## config.mk

```make
export PLATFORM = asap7
export DESIGN_NAME = exp_frame_ctrl_16
export DESIGN_NICKNAME = d
export VERILOG_FILES = /design/src/rtl/softmax_pkg_16.sv /design/src/rtl/sat_sub_16.sv /design/src/rtl/exp_frame_ctrl_16.sv
export SDC_FILE = /design/constraint.sdc
export NUM_CORES = 1
export LEC_CHECK = 0
export BUFFER_PORTS_ARGS = -buffer_cell BUFx2_ASAP7_75t_R
export CAP_MARGIN = 40
export CORE_ASPECT_RATIO = 1.4
export CORE_MARGIN = 2
export CORE_UTILIZATION = 62
export CORNER = TC
export DETAILED_ROUTE_END_ITERATION = 16
export PLACE_DENSITY = 0.79
export SETUP_SLACK_MARGIN = 15.0
export SLEW_MARGIN = 10
export SYNTH_ARGS = -nofsm -noshare
export SYNTH_HDL_FRONTEND = slang
export SYNTH_SLANG_ARGS = --single-unit
```

## constraint.sdc

```tcl
# times in ps, capacitances in fF
create_clock -name clock_i -period 870 [get_ports clock_i]
set_input_delay 43.5 -clock clock_i [delete_from_list [all_inputs] [get_ports clock_i]]
set_output_delay 43.5 -clock clock_i [all_outputs]
set_load 5 [all_outputs]
```

## src/rtl/softmax_pkg_16.sv

```systemverilog
// softmax_pkg_16
// Shared definitions for the 16-bit softmax pipeline stages.
//   - 1.7.8 signed fixed-point format widths
//   - sample extremes used for max tracking and exp-safe saturation
//   - frame controller state encoding
// No ports (package).
package softmax_pkg_16;

    // 1.7.8 format: sign + 7 integer bits, 8 fractional bits
    localparam int FMT_INT_BITS  = 8;
    localparam int FMT_FRAC_BITS = 8;
    localparam int FMT_WIDTH     = FMT_INT_BITS + FMT_FRAC_BITS;

    // Most negative sample; seeds the running maximum
    localparam logic [FMT_WIDTH-1:0] SAMPLE_MIN   = 16'h8000;
    // Most positive sample
    localparam logic [FMT_WIDTH-1:0] SAMPLE_MAX   = 16'h7FFF;
    // Lowest value the exp stage may see: its negation of 0x8000 overflows
    localparam logic [FMT_WIDTH-1:0] EXP_SAFE_MIN = 16'h8001;

    // Frame controller state encoding
    localparam logic [2:0] ST_IDLE  = 3'd0;
    localparam logic [2:0] ST_CLEAR = 3'd1;
    localparam logic [2:0] ST_LOAD  = 3'd2;
    localparam logic [2:0] ST_ISSUE = 3'd3;
    localparam logic [2:0] ST_DONE  = 3'd4;
    localparam logic [2:0] ST_DRAIN = 3'd5;

    typedef enum logic [2:0] {
        IDLE  = ST_IDLE,
        CLEAR = ST_CLEAR,
        LOAD  = ST_LOAD,
        ISSUE = ST_ISSUE,
        DONE  = ST_DONE,
        DRAIN = ST_DRAIN
    } ctrlState_t;

endpackage

```

## src/rtl/sat_sub_16.sv

```systemverilog
// sat_sub_16
// Combinational signed subtract a - b in 1.7.8 with saturation.
// Results below -0x7FFF clamp to 0x8001 (never 0x8000), results above
// 0x7FFF clamp to 0x7FFF.
// Ports:
//   a_i    in  16  minuend, signed
//   b_i    in  16  subtrahend, signed
//   diff_o out 16  saturated difference
module sat_sub_16
    import softmax_pkg_16::*;
(
    input  logic [FMT_WIDTH-1:0] a_i,
    input  logic [FMT_WIDTH-1:0] b_i,
    output logic [FMT_WIDTH-1:0] diff_o
);

    logic signed [FMT_WIDTH:0] wideDiff;

    // One extra bit holds any difference of two 16-bit signed values exactly
    assign wideDiff = $signed({a_i[FMT_WIDTH-1], a_i}) - $signed({b_i[FMT_WIDTH-1], b_i});

    // Clamp against the sign-extended safe minimum and the positive maximum
    always_comb begin
        diff_o = wideDiff[FMT_WIDTH-1:0];
        if (wideDiff < $signed({1'b1, EXP_SAFE_MIN})) begin
            diff_o = EXP_SAFE_MIN;
        end else if (wideDiff > $signed({1'b0, SAMPLE_MAX})) begin
            diff_o = SAMPLE_MAX;
        end
    end

endmodule

```

## src/rtl/exp_frame_ctrl_16.sv

```systemverilog
// exp_frame_ctrl_16
// Frame sequencer in front of the 16-bit exp stage. Buffers one AXI4-Stream
// frame of 1.7.8 logits while tracking the maximum, issues (x - max) one per
// cycle, pulses a done strobe, then waits for the exp stage's last output
// beat before accepting the next frame. The exp stage is cleared through a
// one-cycle active-low pulse before each frame.
// Optional feature macro: EXP_CTRL_STATS_EN adds frame_cnt_o / ovf_cnt_o.
// Ports:
//   clock_i, reset_i            clock, synchronous active-high reset
//   s_axis_data/valid/last_i    input frame stream
//   s_axis_ready_o              high only while loading
//   exp_data_o, exp_data_valid_o issued differences to the exp stage
//   exp_sub_2_done_o            pulse one cycle after the last issue
//   exp_rst_n_o                 active-low clear to the exp stage
//   drain_valid/ready/last_i    monitored exp stage output handshake
//   busy_o                      high whenever not idle
//   overflow_o                  frame had more than max_n beats
//   frame_cnt_o, ovf_cnt_o      (EXP_CTRL_STATS_EN only) frame statistics
module exp_frame_ctrl_16
    import softmax_pkg_16::*;
#(
    parameter int data_size = FMT_WIDTH,
    parameter int max_n     = 10,
    parameter int cnt_w     = 8
)
(
    input  logic                 clock_i,
    input  logic                 reset_i,
    input  logic [data_size-1:0] s_axis_data_i,
    input  logic                 s_axis_valid_i,
    input  logic                 s_axis_last_i,
    output logic                 s_axis_ready_o,
    output logic [data_size-1:0] exp_data_o,
    output logic                 exp_data_valid_o,
    output logic                 exp_sub_2_done_o,
    output logic                 exp_rst_n_o,
    input  logic                 drain_valid_i,
    input  logic                 drain_ready_i,
    input  logic                 drain_last_i,
    output logic                 busy_o,
    output logic                 overflow_o
`ifdef EXP_CTRL_STATS_EN
    ,
    output logic [15:0]          frame_cnt_o,
    output logic [7:0]           ovf_cnt_o
`endif
);

    localparam int IDX_W = (max_n > 1) ? $clog2(max_n) : 1;

    ctrlState_t           state_q, state_d;
    logic [cnt_w-1:0]     wrCnt_q, rdCnt_q;
    logic [data_size-1:0] max_q;
    logic [data_size-1:0] sampleBuf_q [max_n];
    logic [data_size-1:0] expData_q;
    logic                 expValid_q, done_q, expRstN_q, ready_q, busy_q, overflow_q;

    logic                 accept, bufFull, lastRead, drainDone;
    logic [IDX_W-1:0]     wrIdx, rdIdx;
    logic [data_size-1:0] rdSample, issueDiff;

    assign accept    = ready_q & s_axis_valid_i;
    assign bufFull   = (wrCnt_q == cnt_w'(max_n));
    assign lastRead  = (rdCnt_q == wrCnt_q - cnt_w'(1));
    assign drainDone = drain_valid_i & drain_ready_i & drain_last_i;
    assign wrIdx     = wrCnt_q[IDX_W-1:0];
    assign rdIdx     = rdCnt_q[IDX_W-1:0];
    assign rdSample  = sampleBuf_q[rdIdx];

    sat_sub_16 u_satSub (
        .a_i    (rdSample),
        .b_i    (max_q),
        .diff_o (issueDiff)
    );

    // Next-state decode; the registered outputs below are derived from it
    always_comb begin
        state_d = state_q;
        case (state_q)
            IDLE:    if (s_axis_valid_i) state_d = CLEAR;
            CLEAR:   state_d = LOAD;
            LOAD:    if (accept && s_axis_last_i) state_d = ISSUE;
            ISSUE:   if (lastRead) state_d = DONE;
            DONE:    state_d = DRAIN;
            DRAIN:   if (drainDone) state_d = IDLE;
            default: state_d = IDLE;
        endcase
    end

    // Sample storage; contents are only meaningful below wrCnt_q so no reset
    always_ff @(posedge clock_i) begin
        if (accept && !bufFull) begin
            sampleBuf_q[wrIdx] <= s_axis_data_i;
        end
    end

    // Control FSM with registered outputs. Level outputs follow the next
    // state so they line up with the state register; issue data, valid and
    // the done strobe are produced one cycle after the state that owns them.
    always_ff @(posedge clock_i) begin
        if (reset_i) begin
            state_q    <= IDLE;
            wrCnt_q    <= '0;
            rdCnt_q    <= '0;
            max_q      <= SAMPLE_MIN;
            expData_q  <= '0;
            expValid_q <= 1'b0;
            done_q     <= 1'b0;
            expRstN_q  <= 1'b0;
            ready_q    <= 1'b0;
            busy_q     <= 1'b0;
            overflow_q <= 1'b0;
        end else begin
            state_q    <= state_d;
            ready_q    <= (state_d == LOAD);
            busy_q     <= (state_d != IDLE);
            expRstN_q  <= (state_d != CLEAR);
            expValid_q <= 1'b0;
            done_q     <= 1'b0;
            case (state_q)
                CLEAR: begin
                    wrCnt_q    <= '0;
                    rdCnt_q    <= '0;
                    overflow_q <= 1'b0;
                    max_q      <= SAMPLE_MIN;
                end
                LOAD: begin
                    if (accept) begin
                        if (!bufFull) begin
                            wrCnt_q <= wrCnt_q + cnt_w'(1);
                            if ($signed(s_axis_data_i) > $signed(max_q)) begin
                                max_q <= s_axis_data_i;
                            end
                        end else begin
                            overflow_q <= 1'b1;
                        end
                    end
                end
                ISSUE: begin
                    expData_q  <= issueDiff;
                    expValid_q <= 1'b1;
                    rdCnt_q    <= rdCnt_q + cnt_w'(1);
                end
                DONE: begin
                    done_q <= 1'b1;
                end
                default: begin
                end
            endcase
        end
    end

`ifdef EXP_CTRL_STATS_EN
    logic [15:0] frameCnt_q;
    logic [7:0]  ovfCnt_q;

    // Frames are counted when the exp stage has fully drained them
    always_ff @(posedge clock_i) begin
        if (reset_i) begin
            frameCnt_q <= '0;
            ovfCnt_q   <= '0;
        end else if (state_q == DRAIN && drainDone) begin
            frameCnt_q <= frameCnt_q + 16'd1;
            if (overflow_q && ovfCnt_q != 8'hFF) begin
                ovfCnt_q <= ovfCnt_q + 8'd1;
            end
        end
    end

    assign frame_cnt_o = frameCnt_q;
    assign ovf_cnt_o   = ovfCnt_q;
`endif

    assign s_axis_ready_o   = ready_q;
    assign exp_data_o       = expData_q;
    assign exp_data_valid_o = expValid_q;
    assign exp_sub_2_done_o = done_q;
    assign exp_rst_n_o      = expRstN_q;
    assign busy_o           = busy_q;
    assign overflow_o       = overflow_q;

endmodule

```

## asap7_excerpts/config.mk

```make
# From asap7/config.mk (excerpt)
# A value set with ?= is a default, which the design's own settings replace.
export DONT_USE_CELLS          = *x1p*_ASAP7* *xp*_ASAP7*
export DONT_USE_CELLS          += SDF* ICG*
export IO_PLACER_H             ?= M4
export IO_PLACER_V             ?= M5
export PLACE_DENSITY ?= 0.60
export MIN_ROUTING_LAYER       ?= M2
export MIN_CLK_ROUTING_LAYER   ?= M4
export MAX_ROUTING_LAYER       ?= M7
```

## asap7_excerpts/tech.lef

```lef
# From asap7/lef/asap7_tech_1x_201209.lef (excerpt)
LAYER M2
  TYPE ROUTING ;
  DIRECTION HORIZONTAL ;
  WIDTH 0.018 ;
  PITCH 0.045 0.036 ;
END M2
LAYER M3
  TYPE ROUTING ;
  DIRECTION VERTICAL ;
  PITCH 0.036 ;
  WIDTH 0.018 ;
END M3
LAYER M4
  TYPE ROUTING ;
  DIRECTION HORIZONTAL ;
  PITCH 0.048 ;
  WIDTH 0.024 ;
END M4
LAYER M5
  TYPE ROUTING ;
  DIRECTION VERTICAL ;
  PITCH 0.048 ;
  WIDTH 0.024 ;
END M5
LAYER M6
  TYPE ROUTING ;
  DIRECTION HORIZONTAL ;
  PITCH 0.064 ;
  WIDTH 0.032 ;
END M6
LAYER M7
  TYPE ROUTING ;
  DIRECTION VERTICAL ;
  PITCH 0.064 ;
  WIDTH 0.032 ;
  TYPE ROUTING ;
  DIRECTION VERTICAL ;
END M7
# From asap7/lef/asap7sc7p5t_28_R_1x_220121a.lef (excerpt)
SITE asap7sc7p5t
  CLASS CORE ;
  SIZE 0.054 BY 0.270 ;
END asap7sc7p5t
```

## asap7_excerpts/setRC.tcl

```tcl
# From asap7/setRC.tcl (excerpt)
# kohm/um and fF/um, for estimates until the routed wires are extracted.
set_layer_rc -layer M2 -resistance 4.62311E-02 -capacitance 1.84542E-01
set_layer_rc -layer M3 -resistance 3.63251E-02 -capacitance 1.53955E-01
set_layer_rc -layer M4 -resistance 2.03083E-02 -capacitance 1.89434E-01
set_layer_rc -layer M5 -resistance 1.93005E-02 -capacitance 1.71593E-01
set_layer_rc -layer M6 -resistance 1.18619E-02 -capacitance 1.76146E-01
set_layer_rc -layer M7 -resistance 1.25311E-02 -capacitance 1.47030E-01
set_wire_rc -signal -resistance 3.23151E-02 -capacitance 1.73323E-01
set_wire_rc -clock -resistance 5.13971E-02 -capacitance 1.44549E-01
```

## asap7_excerpts/cells.lib

```liberty
/* An excerpt, not the whole library; the values are those that the flow read. Cells: for some kinds
   of gate, the type with the most instances after synthesis. It also covers part of the worst setup
   path after synthesis. Some of that path's arcs have their delay table, with only the index points
   near the path's slews and loads. Of an arc's conditions, only those that set its delay on the
   path are kept. All files have the units and conditions of the first. Everything else is left out.
   */
/* asap7/lib/NLDM/asap7sc7p5t_AO_RVT_TT_nldm_211120.lib.gz */
library (asap7sc7p5t_AO_RVT_TT_nldm_211120) {
  delay_model : table_lookup;
  capacitive_load_unit (1,ff);
  leakage_power_unit : "1pW";
  time_unit : "1ps";
  voltage_unit : "1V";
  nom_temperature : 25;
  nom_voltage : 0.7;
  operating_conditions (PVT_0P7V_25C) {
    process : 1;
    temperature : 25;
    voltage : 0.7;
  }
  lu_table_template (delay_template_7x7_x1) {
    variable_1 : input_net_transition;
    variable_2 : total_output_net_capacitance;
  }
  cell (AO21x1_ASAP7_75t_R) {
    area : 0.08748;
    leakage_power () {
      value : 121.333;
    }
    pin (Y) {
      direction : output;
      function : "(A1 * A2) + (B)";
      timing () {
        related_pin : "A2";
        timing_sense : positive_unate;
        timing_type : combinational;
        cell_rise (delay_template_7x7_x1) {
          index_1 ("5, 10");
          index_2 ("0.72, 1.44, 2.88");
          values ( \
            "16.8038, 20.1051, 26.1078", \
            "18.3292, 21.6238, 27.6304" \
          );
        }
      }
    }
    pin (A1) {
      direction : input;
      capacitance : 0.556025;
    }
    pin (A2) {
      direction : input;
      capacitance : 0.57002;
    }
    pin (B) {
      direction : input;
      capacitance : 0.570737;
    }
  }
}
/* asap7/lib/NLDM/asap7sc7p5t_INVBUF_RVT_TT_nldm_220122.lib.gz */
library (asap7sc7p5t_INVBUF_RVT_TT_nldm_211120) {
  lu_table_template (delay_template_7x7_x1) {
    variable_1 : input_net_transition;
    variable_2 : total_output_net_capacitance;
  }
  cell (BUFx2_ASAP7_75t_R) {
    area : 0.0729;
    leakage_power () {
      value : 136.426;
    }
    pin (Y) {
      direction : output;
      function : "A";
    }
    pin (A) {
      direction : input;
      capacitance : 0.534279;
    }
  }
  cell (BUFx4f_ASAP7_75t_R) {
    area : 0.11664;
    pin (Y) {
      direction : output;
      function : "A";
      timing () {
        related_pin : "A";
        timing_sense : positive_unate;
        timing_type : combinational;
        cell_fall (delay_template_7x7_x1) {
          index_1 ("10, 20, 40");
          index_2 ("5.76, 11.52");
          values ( \
            "22.2991, 27.5197", \
            "25.9408, 31.1485", \
            "32.2832, 37.5894" \
          );
        }
      }
    }
    pin (A) {
      direction : input;
      capacitance : 1.00419;
    }
  }
}
/* asap7/lib/NLDM/asap7sc7p5t_SEQ_RVT_TT_nldm_220123.lib */
library (asap7sc7p5t_SEQ_RVT_TT_nldm_220123) {
  lu_table_template (delay_template_7x7) {
    variable_1 : input_net_transition;
    variable_2 : total_output_net_capacitance;
  }
  cell (DFFHQNx1_ASAP7_75t_R) {
    area : 0.2916;
    leakage_power () {
      value : 229.737;
    }
    pin (QN) {
      direction : output;
      function : "IQN";
      timing () {
        related_pin : "CLK";
        timing_sense : non_unate;
        timing_type : rising_edge;
        cell_fall (delay_template_7x7) {
          index_1 ("5, 10");
          index_2 ("2.88, 5.76");
          values ( \
            "58.9449, 71.3712", \
            "60.6831, 73.1098" \
          );
        }
      }
    }
    pin (CLK) {
      direction : input;
      capacitance : 0.474736;
    }
    pin (D) {
      direction : input;
      capacitance : 0.558822;
    }
    ff (IQN,IQNN) {
      clocked_on : "CLK";
      next_state : "!D";
    }
  }
}
/* asap7/lib/NLDM/asap7sc7p5t_SIMPLE_RVT_TT_nldm_211120.lib.gz */
library (asap7sc7p5t_SIMPLE_RVT_TT_nldm_211120) {
  lu_table_template (delay_template_7x7_x1) {
    variable_1 : input_net_transition;
    variable_2 : total_output_net_capacitance;
  }
  cell (FAx1_ASAP7_75t_R) {
    area : 0.20412;
    pin (CON) {
      direction : output;
      function : "(!A * !B) + (!A * !CI) + (!B * !CI)";
      timing () {
        related_pin : "CI";
        timing_sense : negative_unate;
        timing_type : combinational;
        when : "(A * !B)";
        cell_fall (delay_template_7x7_x1) {
          index_1 ("5, 10, 20");
          index_2 ("0.72, 1.44");
          values ( \
            "14.1164, 18.3907", \
            "15.781, 20.0678", \
            "18.8853, 23.1991" \
          );
        }
      }
    }
    pin (SN) {
      direction : output;
      function : "(A * B * !CI) + (A * !B * CI) + (!A * B * CI) + (!A * !B * !CI)";
    }
    pin (A) {
      direction : input;
      capacitance : 1.82696;
    }
    pin (B) {
      direction : input;
      capacitance : 1.99671;
    }
    pin (CI) {
      direction : input;
      capacitance : 1.49446;
    }
  }
  cell (NAND2x1_ASAP7_75t_R) {
    area : 0.08748;
    leakage_power () {
      value : 91.2355;
    }
    pin (Y) {
      direction : output;
      function : "(!A) + (!B)";
      timing () {
        related_pin : "B";
        timing_sense : negative_unate;
        timing_type : combinational;
        cell_fall (delay_template_7x7_x1) {
          index_1 ("5, 10, 20");
          index_2 ("0.72, 1.44, 2.88");
          values ( \
            "6.5223, 8.65977, 12.8212", \
            "8.14373, 10.2745, 14.4145", \
            "10.2158, 13.1088, 17.7457" \
          );
        }
      }
    }
    pin (A) {
      direction : input;
      capacitance : 0.990183;
    }
    pin (B) {
      direction : input;
      capacitance : 0.990331;
    }
  }
  cell (NOR2x1_ASAP7_75t_R) {
    area : 0.08748;
    leakage_power () {
      value : 82.0628;
    }
    pin (Y) {
      direction : output;
      function : "(!A * !B)";
    }
    pin (A) {
      direction : input;
      capacitance : 1.00136;
    }
    pin (B) {
      direction : input;
      capacitance : 1.01718;
    }
  }
  cell (OR3x1_ASAP7_75t_R) {
    area : 0.08748;
    pin (Y) {
      direction : output;
      function : "(A) + (B) + (C)";
      timing () {
        related_pin : "B";
        timing_sense : positive_unate;
        timing_type : combinational;
        cell_fall (delay_template_7x7_x1) {
          index_1 ("5, 10, 20, 40");
          index_2 ("0.72, 1.44");
          values ( \
            "27.4302, 31.0292", \
            "28.5706, 32.1562", \
            "30.9661, 34.5532", \
            "35.4464, 39.0772" \
          );
        }
      }
    }
    pin (A) {
      direction : input;
      capacitance : 0.591509;
    }
    pin (B) {
      direction : input;
      capacitance : 0.553062;
    }
    pin (C) {
      direction : input;
      capacitance : 0.553348;
    }
  }
}
```

Cells and area after synthesis, for the excerpt's cell types:

Cells by type
* DFFHQNx1: count 221, area 64.444 sq um
* AO21x1: count 179, area 15.659 sq um
* NAND2x1: count 169, area 14.784 sq um
* NOR2x1: count 161, area 14.084 sq um
* BUFx2: count 90, area 6.561 sq um
* OR3x1: count 25, area 2.187 sq um
* FAx1: count 2, area 0.408 sq um
* BUFx4f: count 2, area 0.233 sq um
* other types (36): count 493, area 52.940 sq um
* all cells: count 1342, area 171.300 sq um

Slew, load and delay along the worst setup path after synthesis:

No wires, ideal clock.

* path type: reg-to-reg
* clock arrival at the launching flip-flop: 0.0 ps

Arcs
* DFFHQNx1: arc CLK to QN, transitions rise to fall, slew at the input 0.0 ps, fanout 3, load capacitance 3.60 fF, cell delay 60.3 ps
* BUFx6f: arc A to Y, transitions fall to fall, slew at the input 39.5 ps, fanout 10, load capacitance 7.82 fF, cell delay 30.8 ps
* BUFx4f: arc A to Y, transitions fall to fall, slew at the input 14.5 ps, fanout 10, load capacitance 6.98 fF, cell delay 25.0 ps
* OA211x2: arc C to Y, transitions fall to fall, slew at the input 16.3 ps, fanout 1, load capacitance 0.55 fF, cell delay 38.3 ps
* OR3x1: arc B to Y, transitions fall to fall, slew at the input 12.5 ps, fanout 1, load capacitance 1.21 fF, cell delay 31.6 ps
* NAND3x1: arc B to Y, transitions fall to rise, slew at the input 15.3 ps, fanout 3, load capacitance 2.83 fF, cell delay 24.6 ps
* AND4x1: arc A to Y, transitions rise to rise, slew at the input 37.9 ps, fanout 1, load capacitance 0.89 fF, cell delay 35.8 ps
* AOI211x1: arc A2 to Y, transitions rise to fall, slew at the input 16.6 ps, fanout 3, load capacitance 2.70 fF, cell delay 30.0 ps
* AO211x2: arc A1 to Y, transitions fall to fall, slew at the input 45.0 ps, fanout 4, load capacitance 4.10 fF, cell delay 37.0 ps
* AOI21x1: arc A1 to Y, transitions fall to rise, slew at the input 20.0 ps, fanout 3, load capacitance 2.01 fF, cell delay 18.8 ps
* OA21x2: arc A2 to Y, transitions rise to rise, slew at the input 25.8 ps, fanout 1, load capacitance 1.12 fF, cell delay 25.8 ps
* MAJx2: arc B to Y, transitions rise to rise, slew at the input 11.4 ps, fanout 1, load capacitance 0.57 fF, cell delay 24.0 ps
* AO21x1: arc A2 to Y, transitions rise to rise, slew at the input 9.1 ps, fanout 1, load capacitance 1.49 fF, cell delay 21.6 ps
* FAx1: arc CI to CON, transitions rise to fall, slew at the input 17.7 ps, fanout 1, load capacitance 0.53 fF, cell delay 17.0 ps
* BUFx2: arc A to Y, transitions fall to fall, slew at the input 24.6 ps, fanout 6, load capacitance 4.34 fF, cell delay 31.0 ps
* INVx1: arc A to Y, transitions fall to rise, slew at the input 19.3 ps, fanout 2, load capacitance 1.08 fF, cell delay 13.2 ps
* AND4x1: arc A to Y, transitions rise to rise, slew at the input 15.0 ps, fanout 1, load capacitance 0.99 fF, cell delay 30.4 ps
* NAND2x1: arc B to Y, transitions rise to fall, slew at the input 17.1 ps, fanout 1, load capacitance 0.51 fF, cell delay 8.8 ps
* OR5x1: arc E to Y, transitions fall to fall, slew at the input 9.6 ps, fanout 1, load capacitance 0.51 fF, cell delay 45.1 ps
* OR5x1: arc E to Y, transitions fall to fall, slew at the input 14.6 ps, fanout 1, load capacitance 0.55 fF, cell delay 46.4 ps
* OA21x2: arc A1 to Y, transitions fall to fall, slew at the input 14.9 ps, fanout 6, load capacitance 3.07 fF, cell delay 30.2 ps
* AO32x1: arc B1 to Y, transitions fall to fall, slew at the input 16.8 ps, fanout 1, load capacitance 0.56 fF, cell delay 30.7 ps

* arrival: 656.4 ps
* required time: 863.7 ps
* slack: 207.2 ps

==> impl_results.html <==
<table>
<tr><th>Metric</th><th>Value</th></tr>
<tr><th colspan="2">Yosys</th></tr>
<tr><td>Share of flip-flops with an asynchronous set or reset after synthesis</td><td>0</td></tr>
<tr><td>Gate Count Post-Synth</td><td>1342</td></tr>
<tr><td>Yosys warning total</td><td>1</td></tr>
<tr><td>Post-synth net total</td><td>1367</td></tr>
<tr><td>Most frequently used flop master after synthesis</td><td>DFFHQNx1_ASAP7_75t_R</td></tr>
<tr><td>Synthesized area divided by synthesized cell count</td><td>0.128 sq um</td></tr>
<tr><td>Sequential share of the synthesized area</td><td>0.376</td></tr>
<tr><td>Number of flip-flops and latches in the synthesized netlist</td><td>221</td></tr>
<tr><td>Syn Std Cell Area</td><td>171 sq um</td></tr>
<tr><td>Yosys cell types</td><td>44</td></tr>
<tr><th colspan="2">Critical path</th></tr>
<tr><td>Critical path class</td><td>flop to flop</td></tr>
<tr><td>Cell Chain, Critical Path</td><td>BUFx6f &gt; AND2x2 &gt; AO21x1 &gt; NAND2x1 &gt; OA31x2 &gt; XOR2x2 &gt; OA211x2 &gt; AO211x2 &gt; AOI21x1 &gt; OA21x2 &gt; MAJx2 &gt; AO21x1 &gt; FAx1 &gt; INVx1 &gt; AND4x1 &gt; NAND2x1 &gt; OR5x1 &gt; OR5x1 &gt; OA21x2 &gt; AO32x1</td></tr>
<tr><td>Endpoint class of the critical path</td><td>flop</td></tr>
<tr><td>Data required time at the worst endpoint</td><td>959 ps</td></tr>
<tr><td>Delay contributed by the slowest stage of the critical path</td><td>75 ps</td></tr>
<tr><td>WP data arrival</td><td>870 ps</td></tr>
<tr><td>CP Launch Type</td><td>flop</td></tr>
<tr><td>Slowest stage cell, crit path</td><td>DFFHQNx3_ASAP7_75t_R</td></tr>
<tr><td>Critical path buffers and inverters</td><td>2</td></tr>
<tr><td>Largest fanout of any net on the critical path</td><td>101</td></tr>
<tr><td>Kind of cell adding the most delay to the critical path</td><td>compound AO/OA/AOI/OAI gates</td></tr>
<tr><th colspan="2">Cells and area</th></tr>
<tr><td>Most common library cell in the layout ignoring fill and taps</td><td>DFFHQNx1_ASAP7_75t_R</td></tr>
<tr><td>Top library cells by usage in the layout, fill and taps aside</td><td>DFFHQNx1_ASAP7_75t_R (220), AO21x1_ASAP7_75t_R (179), NAND2x1_ASAP7_75t_R (169)</td></tr>
<tr><td>Count of antenna diodes in the layout</td><td>0</td></tr>
<tr><td>Share of final-layout standard cells stronger than drive strength 1</td><td>0.300</td></tr>
<tr><td>Area grow syn2layout</td><td>4.69%</td></tr>
<tr><td>Nets</td><td>1368</td></tr>
<tr><td>Final design area excluding fillers</td><td>179 sq um</td></tr>
<tr><td>Non-filler cells in the finished layout</td><td>1505</td></tr>
<tr><th colspan="2">STA</th></tr>
<tr><td>Clock period minus worst slack</td><td>782 ps</td></tr>
<tr><td>Measured slew at the worst slew-check pin</td><td>262 ps</td></tr>
<tr><td>Skew final</td><td>6.87 ps</td></tr>
<tr><td>Final number of hold-violating endpoints</td><td>0</td></tr>
<tr><td>Crit path setup slack, layout</td><td>88.5 ps</td></tr>
<tr><td>Ratio of final minimum period to clock period</td><td>0.898</td></tr>
<tr><td>Final setup violation count</td><td>0</td></tr>
<tr><td>Achievable clock frequency</td><td>1280 MHz</td></tr>
<tr><td>Setup TNS Final</td><td>0 ps</td></tr>
<tr><td>Setup repair after global routing missed its margin</td><td>no</td></tr>
<tr><td>Pins Over Slew Limit</td><td>0</td></tr>
<tr><td>Worst slew margin relative to its limit</td><td>0.180</td></tr>
<tr><th colspan="2">Global routing</th></tr>
<tr><td>Pin count of the biggest net entering global routing</td><td>102</td></tr>
<tr><td>First-pass GRT wire length</td><td>5.21 mm</td></tr>
<tr><td>Number of global-route vias before repair</td><td>10300</td></tr>
<tr><td>Residual overflow from global routing</td><td>0</td></tr>
<tr><td>Global-route total usage across every layer</td><td>0.0923</td></tr>
<tr><th colspan="2">Power</th></tr>
<tr><td>Static leakage power</td><td>164 nW</td></tr>
<tr><td>Worst supply voltage drop on vdd</td><td>1.45 mV</td></tr>
<tr><td>Pwr Density</td><td>4460 mW/mm^2</td></tr>
<tr><th colspan="2">Route</th></tr>
<tr><td>Drt pass-1 iters</td><td>4</td></tr>
<tr><td>Via count</td><td>11300</td></tr>
<tr><td>Routed len/inst</td><td>2.22 um</td></tr>
<tr><td>Drt total wl</td><td>3.35 mm</td></tr>
<tr><td>Drt drc</td><td>0</td></tr>
<tr><td>Average vias per placed instance</td><td>7.53</td></tr>
<tr><td>Number of violations reported at the end of detailed-routing iteration 0</td><td>261</td></tr>
<tr><td>ANT nets after route</td><td>0</td></tr>
<tr><th colspan="2">Die</th></tr>
<tr><td>Initial Utilization</td><td>0.630</td></tr>
<tr><td>CORE AREA</td><td>272 sq um</td></tr>
<tr><td>Die X</td><td>18.0 um</td></tr>
<tr><td>I/O pin cnt</td><td>45</td></tr>
<tr><td>FP Rows</td><td>72</td></tr>
<tr><td>Die ar.</td><td>427 sq um</td></tr>
<tr><td>Die height</td><td>23.7 um</td></tr>
<tr><th colspan="2">Clocking</th></tr>
<tr><td>Number of buffers created by CTS</td><td>25</td></tr>
<tr><td>Root Buffer</td><td>BUFx4_ASAP7_75t_R</td></tr>
<tr><td>TritonCTS clock tree</td><td>done</td></tr>
<tr><td>Clock sink count</td><td>221</td></tr>
<tr><td>Maximum level of the CTS H-tree</td><td>1</td></tr>
<tr><td>Clock tree buffer depth</td><td>3</td></tr>
<tr><td>Insertion delay of the later-clocked pin in the worst-skew pair</td><td>99 ps</td></tr>
<tr><td>Number of gates resized after cts</td><td>0</td></tr>
<tr><td>Clock slew seen by the registers of the worst setup and hold paths</td><td>17 ps</td></tr>
<tr><th colspan="2">Hold path</th></tr>
<tr><td>Hold wc startpoint</td><td>s_axis_data_i[5]</td></tr>
<tr><td>Hold Crit Class</td><td>primary input to flop</td></tr>
<tr><th colspan="2">Placement</th></tr>
<tr><td>Area after detailed placement</td><td>172 sq um</td></tr>
<tr><td>Number of placed instances, taps included</td><td>1439</td></tr>
<tr><td>Port bufs</td><td>44</td></tr>
<tr><td>Worst-case setup slack after placement</td><td>104 ps</td></tr>
<tr><td>Final weighted congestion in routability-driven placement</td><td>0.617</td></tr>
<tr><td>Final HPWL from detailed placement</td><td>2.21 mm</td></tr>
<tr><th colspan="2">Flow run</th></tr>
<tr><td>Reported max-cap violation count</td><td>0</td></tr>
<tr><th colspan="2">Status</th></tr>
<tr><td>Status</td><td>completed</td></tr>
</table>
report_power, final:
part	internal (W)	switching, W
Combinational	0.000123	0.000115
Sequential	0.000323	0.0000114
Clock	0.000122	0.000105
Total	0.000568	0.000231
worst paths after layout:
kind,cells after the start,endpoint,slack [ps]
max,20,exp_data_o[1]$_SDFFE_PP0P_,88
min,3,sampleBuf_q[1][5]$_DFFE_PP_,8
max reg2reg,20,exp_data_o[1]$_SDFFE_PP0P_,88
min reg2reg,1,exp_data_o[0]$_SDFFE_PP0P_,62
metrics by stage:
step / hold slack (ps) / utilization / power, W
after floorplan: 59.0 / - / 0.000556
after global placement: 61.2 / 0.632 / 0.000577
after detailed placement: 61.5 / 0.632 / 0.000579
after CTS: 1.80 / 0.659 / 0.000799
after global routing: 2.72 / 0.660 / 0.000819
final: 7.80 / 0.660 / 0.000799
metal layers:
layer  GRT usage  vias to the layer above  wire length [um]
M4        0.0150                       60               281
M5        0.0204                        0                84
M6             0                        0                 0
M1             -                     4559                 -
M7             0                        -                 0
M2         0.204                     6209              1240
M3         0.205                      510              1740
Yosys cell counts, types with 12 or more instances:
cell,instances,area [sq um]
BUFx2_ASAP7_75t_R,90,6.56
OR2x2_ASAP7_75t_R,14,1.22
NAND2x1_ASAP7_75t_R,169,14.8
AO21x1_ASAP7_75t_R,179,15.7
INVx1_ASAP7_75t_R,84,3.67
AO33x2_ASAP7_75t_R,20,2.92
OA211x2_ASAP7_75t_R,48,5.60
DFFHQNx1_ASAP7_75t_R,221,64.4
AO32x1_ASAP7_75t_R,12,1.40
MAJx2_ASAP7_75t_R,12,1.57
AND2x2_ASAP7_75t_R,46,4.02
XNOR2x2_ASAP7_75t_R,23,3.69
NOR2x1_ASAP7_75t_R,161,14.1
AND3x1_ASAP7_75t_R,34,2.97
XOR2x2_ASAP7_75t_R,22,3.53
AND4x1_ASAP7_75t_R,15,1.53
OR3x1_ASAP7_75t_R,25,2.19
OA21x2_ASAP7_75t_R,78,7.96
worst reg2reg max path, delay by kind of cell (launching register included):
family | cells | stage delay, ps
adders and majority gates | 2 | 67
and+or+nand+nor | 6 | 239
buffers and inverters | 2 | 89
AOI/OAI and AO/OA | 9 | 269
DFF | 1 | 75
xor gates and xnor gates | 1 | 34
sequential cells by signal, summed over array words and instances, names as in the netlist, named ones only:
register          flops
exp_sub_2_done_o      1
state_q               3
sampleBuf_q         160
wrCnt_q               8
s_axis_ready_o        1
exp_data_o           16
rdCnt_q               8
overflow_o            1
max_q                16
busy_o                1
exp_data_valid_o      1
exp_rst_n_o           1
cell type report:
cell class,count,area (sq um)
clock buffer,43,5.86
clock inverter,2,0.146
fill,1436,92.6
inverter,87,3.86
multi-input combinational,932,95.0
sequential,221,64.5
tap,144,4.20
timing repair buffer,76,5.76
cell families (layout without fill, tap and decap cells):
logic type / after synthesis / in the layout / share of synthesized area
AO/OA/AOI/OAI: 392 / 392 / 0.250
buffers and inverters: 189 / 208 / 0.0690
XOR/XNOR: 46 / 46 / 0.0432
AND/OR/NAND/NOR: 480 / 480 / 0.250
adder cells (fa/ha/maj): 14 / 14 / 0.0116
flip-flops: 221 / 221 / 0.376
timing repair:
action / in CTS / in global routing
hold buffers: 20 / 1
endpoints found under the hold margin: 169 / 5
setup buffers: 0 / 0
Note: power is estimated with default switching activity, not from simulation.
